--- src/rtl/boot_pkg.sv ---
// Shared definitions for the boot loader: FSM state encoding, default frame header
// byte and instruction word width.
package boot_pkg;

    localparam int unsigned InstrWidth = 32;
    localparam logic [7:0]  HdrDefault = 8'hB7;

    typedef enum logic [2:0] {
        StIdle,
        StLenHi,
        StLenLo,
        StData,
        StCsum,
        StRun,
        StErr
    } boot_state_e;

endpackage

--- src/rtl/boot_word_asm.sv ---
// Byte-to-word assembler: 4-byte big-endian shift register, byte-lane counter and
// running XOR of every data byte shifted in since the last clear.
module boot_word_asm
    import boot_pkg::*;
(
    input  logic                  clk,
    input  logic                  reset,
    input  logic                  clear,
    input  logic                  shift_en,
    input  logic [7:0]            data,
    output logic                  word_done,
    output logic                  word_valid,
    output logic [InstrWidth-1:0] word,
    output logic [7:0]            csum
);

    logic [1:0]  lane;
    logic [23:0] shreg;

    // The byte being accepted completes a word when it lands in the last lane
    assign word_done = shift_en && (lane == 2'd3);

    // Shift bytes MSB first; publish the finished word for exactly one cycle
    always_ff @(posedge clk or posedge reset) begin
        if (reset) begin
            lane       <= 2'd0;
            shreg      <= 24'd0;
            csum       <= 8'd0;
            word_valid <= 1'b0;
            word       <= '0;
        end else begin
            word_valid <= 1'b0;
            if (clear) begin
                lane  <= 2'd0;
                shreg <= 24'd0;
                csum  <= 8'd0;
            end else if (shift_en) begin
                lane  <= lane + 2'd1;
                shreg <= {shreg[15:0], data};
                csum  <= csum ^ data;
                if (lane == 2'd3) begin
                    word_valid <= 1'b1;
                    word       <= {shreg, data};
                end
            end
        end
    end

endmodule

--- src/rtl/boot_loader.sv ---
// Framed program loader: HDR, LEN_HI, LEN_LO, 4*N data bytes, CSUM. Writes the
// assembled words to instruction memory at 0..N-1 and then pulses run_cpu.
// Optional feature macro: BOOT_CHECKSUM_EN (when undefined the frame carries no
// CSUM byte and the CPU is started right after the last word is written).
module boot_loader
    import boot_pkg::*;
#(
    parameter int unsigned AW  = 10,
    parameter logic [7:0]  HDR = HdrDefault
) (
    input  logic                  clk,
    input  logic                  reset,
    input  logic                  rx_valid,
    input  logic [7:0]            rx_data,
    output logic                  rx_ready,
    output logic                  imem_we,
    output logic [AW-1:0]         imem_addr,
    output logic [InstrWidth-1:0] imem_wdata,
    output logic                  run_cpu,
    output logic                  busy,
    output logic                  done,
    output logic                  error
);

    // Largest legal word count; N is 16 bits so 17 bits holds 2^AW for AW <= 16
    localparam logic [16:0] Capacity = 17'd1 << AW;

    boot_state_e state;
    logic [7:0]  len_hi;
    logic [15:0] len;
    logic [AW:0] word_count;

    logic        take;
    logic        is_hdr;
    logic [15:0] len_next;
    logic        len_oversize;
    logic        last_word;
    logic        asm_clear;
    logic        shift_en;
    logic        word_done;
    logic [7:0]  csum;

    assign take         = rx_valid && rx_ready;
    assign is_hdr       = (rx_data == HDR);
    assign len_next     = {len_hi, rx_data};
    assign len_oversize = ({1'b0, len_next} > Capacity);
    assign last_word    = ((17'(word_count) + 17'd1) == {1'b0, len});
    assign asm_clear    = take && is_hdr && ((state == StIdle) || (state == StErr));
    assign shift_en     = take && (state == StData);

`ifndef BOOT_CHECKSUM_EN
    logic unused_csum;
    assign unused_csum = ^csum;
`endif

    boot_word_asm u_word_asm (
        .clk       (clk),
        .reset     (reset),
        .clear     (asm_clear),
        .shift_en  (shift_en),
        .data      (rx_data),
        .word_done (word_done),
        .word_valid(imem_we),
        .word      (imem_wdata),
        .csum      (csum)
    );

    // Frame FSM with registered status outputs and the write address counter
    always_ff @(posedge clk or posedge reset) begin
        if (reset) begin
            state      <= StIdle;
            rx_ready   <= 1'b1;
            imem_addr  <= '0;
            run_cpu    <= 1'b0;
            busy       <= 1'b0;
            done       <= 1'b0;
            error      <= 1'b0;
            len_hi     <= 8'd0;
            len        <= 16'd0;
            word_count <= '0;
        end else begin
            run_cpu  <= 1'b0;
            rx_ready <= 1'b1;
            case (state)
                StIdle, StErr: begin
                    if (take && is_hdr) begin
                        state      <= StLenHi;
                        busy       <= 1'b1;
                        done       <= 1'b0;
                        error      <= 1'b0;
                        word_count <= '0;
                    end
                end
                StLenHi: begin
                    if (take) begin
                        len_hi <= rx_data;
                        state  <= StLenLo;
                    end
                end
                StLenLo: begin
                    if (take) begin
                        len <= len_next;
                        if (len_oversize) begin
                            state <= StErr;
                            error <= 1'b1;
                            busy  <= 1'b0;
                        end else if (len_next == 16'd0) begin
`ifdef BOOT_CHECKSUM_EN
                            state <= StCsum;
`else
                            state    <= StRun;
                            run_cpu  <= 1'b1;
                            done     <= 1'b1;
                            busy     <= 1'b0;
                            rx_ready <= 1'b0;
`endif
                        end else begin
                            state <= StData;
                        end
                    end
                end
                StData: begin
                    if (word_done) begin
                        imem_addr  <= word_count[AW-1:0];
                        word_count <= word_count + 1'b1;
                        if (last_word) begin
                            state <= StCsum;
                        end
                    end
                end
                StCsum: begin
`ifdef BOOT_CHECKSUM_EN
                    if (take) begin
                        if (rx_data == csum) begin
                            state    <= StRun;
                            run_cpu  <= 1'b1;
                            done     <= 1'b1;
                            busy     <= 1'b0;
                            rx_ready <= 1'b0;
                        end else begin
                            state <= StErr;
                            error <= 1'b1;
                            busy  <= 1'b0;
                        end
                    end
`else
                    // One drain cycle so run_cpu follows the last imem write
                    state    <= StRun;
                    run_cpu  <= 1'b1;
                    done     <= 1'b1;
                    busy     <= 1'b0;
                    rx_ready <= 1'b0;
`endif
                end
                StRun: begin
                    state <= StIdle;
                end
                default: begin
                    state <= StIdle;
                end
            endcase
        end
    end

endmodule
--- config.mk ---
export PLATFORM = asap7
export DESIGN_NAME = boot_loader
export DESIGN_NICKNAME = d
export VERILOG_FILES = /design/src/rtl/boot_pkg.sv /design/src/rtl/boot_word_asm.sv /design/src/rtl/boot_loader.sv
export SDC_FILE = /design/constraint.sdc
export NUM_CORES = 1
export LEC_CHECK = 0
export BUFFER_PORTS_ARGS = -buffer_cell BUFx2_ASAP7_75t_R
export CORE_ASPECT_RATIO = 0.7
export CORE_MARGIN = 3
export CORE_UTILIZATION = 65
export CORNER = TC
export CTS_CLUSTER_DIAMETER = 30
export CTS_CLUSTER_SIZE = 10
export DETAILED_ROUTE_END_ITERATION = 10
export GPL_TIMING_DRIVEN = 0
export PLACE_DENSITY = 0.87
export SKIP_LAST_GASP = 1
export SYNTH_ARGS = -nofsm -noshare
export SYNTH_HDL_FRONTEND = slang
export SYNTH_HIERARCHICAL = 1
export SYNTH_MINIMUM_KEEP_SIZE = 0
export SYNTH_SLANG_ARGS = --single-unit
--- constraint.sdc ---
# times in ps, capacitances in fF
create_clock -name clk -period 790 [get_ports clk]
set_input_delay 118.5 -clock clk [delete_from_list [all_inputs] [get_ports clk]]
set_output_delay 118.5 -clock clk [all_outputs]
set_load 2 [all_outputs]
Word level (Yosys, flattened, before mapping)
Index checks and enable logic that the tools add are counted.

cells by class
  add/subtract/negate cells = 3
  $lt $le $gt $ge = 1
  equal/unequal tests = 17
  mux-type cells = 39
  bitwise gates (word level) = 1
  reductions and logical operators = 22

operators with widths
  cell                   number
  $mux 24                2
  $mux 11                2
  $pmux 11 s2            1
  $mux 3                 7
  $mux 1                 19
  $eq 12x16->1           1
  $gt 16x11->1 const B   1
  $logic_not 16->1       1
  $pmux 3 s5             1
  $ne 2x2->1 const B     7
  $add 11x1->12 const B  1
  $add 11x1->11 const B  1
  $reduce_and 5->1       2
  $eq 8x8->1 const B     1
  $reduce_and 4->1       2
  $eq 3x2->1 const B     2
  $eq 3x3->1 const B     2
  $pmux 1 s2             3
  $pmux 1 s3             2
  $reduce_and 2->1       3
  $reduce_and 3->1       2
  $reduce_bool 2->1      3
  $logic_and 1x1->1      5
  $mux 2                 2
  other kinds (10)       10

word-level totals
  flip-flop bits (word level) = 112
  input port bits = 11
  output and inout port bits = 48
  logic and storage cells = 97

Longest topological paths before layout
  depth after elaboration = 5
  gate-level depth with buffers = 15
  gate-level depth less buffers = 10

Cells and area by module
Netlist, hierarchy kept.

modules (own cells, without submodules)
  module         instances  cells an instance  area an instance (um^2)  sequential area each (um^2)
  boot_word_asm  1          305                46.044                   25.398
  boot_loader    1          306                43.930                   20.091

Worst setup path after synthesis
Ideal clock, no wire load.

  path kind = input to register
  from = in rx_valid
  to = reg busy
  library setup time = 23.6 ps
  arrival time = 459.8 ps
  data required time = 766.4 ps
  path slack = 306.6 ps
  stages = 14
  path buffers = 5
  cells stage by stage = AND2x2 > BUFx2 > AND2x2 > BUFx6f > BUFx4f > AND3x1 > BUFx3 > BUFx2 > AND2x2 > OA33x2 > AND3x1 > OA21x2 > NOR2x1 > AOI21x1

between the ends
  word-level cells in the longest chain between the ends = 4
  elaborated cells between the ends (all ways) = 5
  those cells by class = eq/ne: 2; reduce/logical: 3

RTL lines
  what                                 RTL line            text
  start, declared                      boot_loader.sv:13   input logic rx_valid,
  $logic_and 1x1->1 *                  boot_loader.sv:43   assign take = rx_valid && rx_ready;
  $logic_and 1x1->1                    boot_loader.sv:86   if (take && is_hdr) begin
  $ne 2x2->1 (no source line)          n/a
  $reduce_and 4->1 (no source line) *  n/a
  end signal, assigned                 boot_loader.sv:88   busy <= 1'b1;
  end signal, assigned                 boot_loader.sv:106  busy <= 1'b0;
  end signal, assigned                 boot_loader.sv:114  busy <= 1'b0;
  end, declared                        boot_loader.sv:20   output logic busy,

Every way passes the cells marked *; elsewhere a longest branch is shown, timed or not.
A chain may end at the register's enable or synchronous reset.

Worst setup path after layout
  from = reg state[0]
  to = reg busy

between the ends
  word-level cells in the longest chain between the ends = 4
  elaborated cells between the ends (all ways) = 11
  those cells by class = eq/ne: 6; mux: 1; reduce/logical: 4

RTL lines
  what                                                                     RTL line            text
  start, declared                                                          boot_loader.sv:28   boot_state_e state;
  start signal, assigned                                                   boot_loader.sv:71   state <= StIdle;
  start signal, assigned                                                   boot_loader.sv:87   state <= StLenHi;
  start signal, assigned                                                   boot_loader.sv:97   state <= StLenLo;
  $eq 3x3->1 / $logic_not 3->1 (equally long branches)                     boot_loader.sv:84   case (state)
  $reduce_or 2->1                                                          boot_loader.sv:84
  $ne 2x2->1 (no source line) / $reduce_bool 3->1 (equally long branches)  n/a
  $reduce_and 4->1 (no source line)                                        n/a
  end signal, assigned                                                     boot_loader.sv:75   busy <= 1'b0;
  end signal, assigned                                                     boot_loader.sv:88
  end signal, assigned                                                     boot_loader.sv:106

Several ways; a longest one is shown, not always the timed one.

==> results.json <==
{
  "run_status": "finished, final reports clean",
  "final-max-slew-violation-count": 0,
  "drt_first_pass_iters": 6,
  "h-tree-depth": 3,
  "initialDrtViolationCount": 163,
  "drive_above_1_share_pct": 32.5,
  "max_freq_ghz": 1.88,
  "worst_skew_pair.late_latency_ps": 68,
  "irDropWorstVdd_v": 0.00203,
  "switching_share_pct": 37.2,
  "timing.clock.skew_ps": 4.85,
  "drv.max_cap_violation_count": 0,
  "worst-slew-pin-transition_ps": 138,
  "netSwitchingPower_mw": 0.291,
  "dieHeight_um": 15.5,
  "drt_drc_violations_left": 0,
  "drt_wl_total_mm": 1.75,
  "cts_made_buffers": 9,
  "postCtsResizedCells": 0,
  "synth.avg_cell_area_um2": 0.146,
  "power.density_cell_area_nw_per_um2": 7970,
  "min_hold_slack_ps": 54.7,
  "layout.nets": 771,
  "timing.final.hold_violations": 0,
  "antenna-diode-count": 0,
  "chipWidth_um": 19.6,
  "num_rows": 34,
  "grt_util_all_layers_pct": 6.90,
  "crit_path_max_fanout": 10,
  "place.detailed.instances": 817,
  "gr-total-overflow": 0,
  "cts.sinks": 112,
  "min_period_over_period_pct": 67.4,
  "setup.reg_to_reg.worst_slack_ps": 258,
  "final_cell_count_without_fillers": 833,
  "tns_ps": 0,
  "timing.critical_path.to_type": "flop",
  "reg2reg_path_depth": 15,
  "avgViaCountPerCell": 7.31,
  "power.total_mw": 0.783,
  "reg2reg_to": "busy$_DFFE_PP0P_",
  "detailed_place_hpwl_mm": 1.36,
  "setup.worst_path.start_class": "flop",
  "cp-startpoint": "state[0]$_DFFE_PP0P_",
  "finalWorstPathRequiredPeriod_ps": 532,
  "setup_viol": 0,
  "post-place-ws_ps": 253,
  "synth.cell_area_um2": 84.6,
  "mostFrequentLayoutCells": "DFFASRHQNx1_ASAP7_75t_R (112), TIEHIx1_ASAP7_75t_R (112), INVx1_ASAP7_75t_R (93), BUFx2_ASAP7_75t_R (84), OA21x2_ASAP7_75t_R (75)",
  "cp_data_required_time_ps": 844,
  "grt_first_pass_wirelength_mm": 2.80,
  "cp_data_arrival_time_ps": 586,
  "fillers": 607,
  "routability_congestion": 0.595,
  "comb_power_share_pct": 47.0,
  "clock_path_buffers": 2,
  "io_buffers": 58,
  "die_area_um2": 305,
  "cts.root.buffer_cell": "BUFx4_ASAP7_75t_R",
  "grt_start_max_net_pins": 32,
  "timing.max_slew.rel_slack_pct": 57.0,
  "postLayoutSetupSlackWorst_ps": 258,
  "initial_core_util_pct": 67.7,
  "unrepaired_setup_endpoints_after_global_routing": "false",
  "area_delta_synth_final_pct": 16.2,
  "clock_power_share_pct": 10.8,
  "clk_transition_reported_paths_ps": 33,
  "ports": 59,
  "rr_startpoint": "state[0]$_DFFE_PP0P_",
  "cts.repair_timing.setup_buffer_count": 0,
  "via_count": 6088,
  "wl_per_cell_um": 2.10,
  "yosys_warnings": 33,
  "design.core.area_um2": 125,
  "worst-setup-path-type": "flop to flop",
  "tightest_hold_check_type": "flop to flop",
  "first_global_vias": 5363,
  "postRouteAntennaNets": 0,
  "leakage_nw": 66.9,
  "hold_start": "len[15]$_DFFE_PP0P_",
  "p_int_mw": 0.492,
  "synthCells": 579,
  "share_seq_of_total_power_pct": 42.2,
  "cts_tree": "built",
  "hold_buffers": 0,
  "worst_setup_path_endpoint": "busy$_DFFE_PP0P_"
}
==> power groups by stage <==
stage / clock [mW] / sequential (mW) / combinational [mW]
4_1_cts: 0.0845 / 0.330 / 0.370
6_report: 0.0844 / 0.330 / 0.368
2_1_floorplan: 0 / 0.328 / 0.296
5_1_grt: 0.0890 / 0.335 / 0.388
3_5_place_dp: 0 / 0.336 / 0.368
3_3_place_gp: 0 / 0.335 / 0.360
==> worst min path at each step <==
stage	endpoint	slack [ps]	depth (start not counted)
CTS	len[15]$_DFFE_PP0P_	55	1
finish	len[15]$_DFFE_PP0P_	55	1
detailed placement	len[13]$_DFFE_PP0P_	57	1
floorplan	len[15]$_DFFE_PP0P_	55	1
global placement	len[15]$_DFFE_PP0P_	56	1
global route	len[15]$_DFFE_PP0P_	57	1
==> metal layers <==
metal  track usage, %  wire length, um
M2               17.4              627
M3               12.2              774
M4               3.13              323
M5              0.989               24
M6                  0                0
M7                  0                0
==> registers in the layout (all words and copies together), names as in the netlist <==
signal,flops
len,16
imem_addr,10
busy,1
run_cpu,1
word_count,11
u_word_asm/lane,2
done,1
u_word_asm/word,32
error,1
u_word_asm/word_valid,1
u_word_asm/shreg,24
len_hi,8
rx_ready,1
state,3
==> final cells by class <==
class                      count  area [um2]  area share, %
buffer                        41        3.65           3.71
inverter                      97        4.33           4.41
clock inverter                 7        1.06           1.08
sequential                   112        42.5           43.2
tap                           68        1.98           2.02
timing repair buffer          60        4.87           4.95
tie                          112        4.90           4.98
multi-input combinational    327        34.1           34.7
clock buffer                   9       0.919          0.935
==> metrics by stage <==
step | instance area, um2 | utilization (%)
2_1_floorplan | 89.4 | -
3_3_place_gp | 95.6 | 76.6
5_1_grt | 98.3 | 78.7
3_5_place_dp | 96.3 | 77.1
6_report | 98.3 | 78.7
4_1_cts | 98.3 | 78.7
==> worst max-delay path: stages (launching register included) <==
cell                     delay, ps
DFFASRHQNx1_ASAP7_75t_R         85
INVx1_ASAP7_75t_R               40
AND3x1_ASAP7_75t_R              37
BUFx2_ASAP7_75t_R               35
AND2x2_ASAP7_75t_R              27
BUFx6f_ASAP7_75t_R              21
BUFx4f_ASAP7_75t_R              28
AND3x1_ASAP7_75t_R              28
BUFx3_ASAP7_75t_R               19
BUFx2_ASAP7_75t_R               33
AND2x2_ASAP7_75t_R              29
OA33x2_ASAP7_75t_R              32
AND3x1_ASAP7_75t_R              39
OA21x2_ASAP7_75t_R              31
NOR2x1_ASAP7_75t_R              13
AOI21x1_ASAP7_75t_R             13
Power figures use the tool's default switching activity.
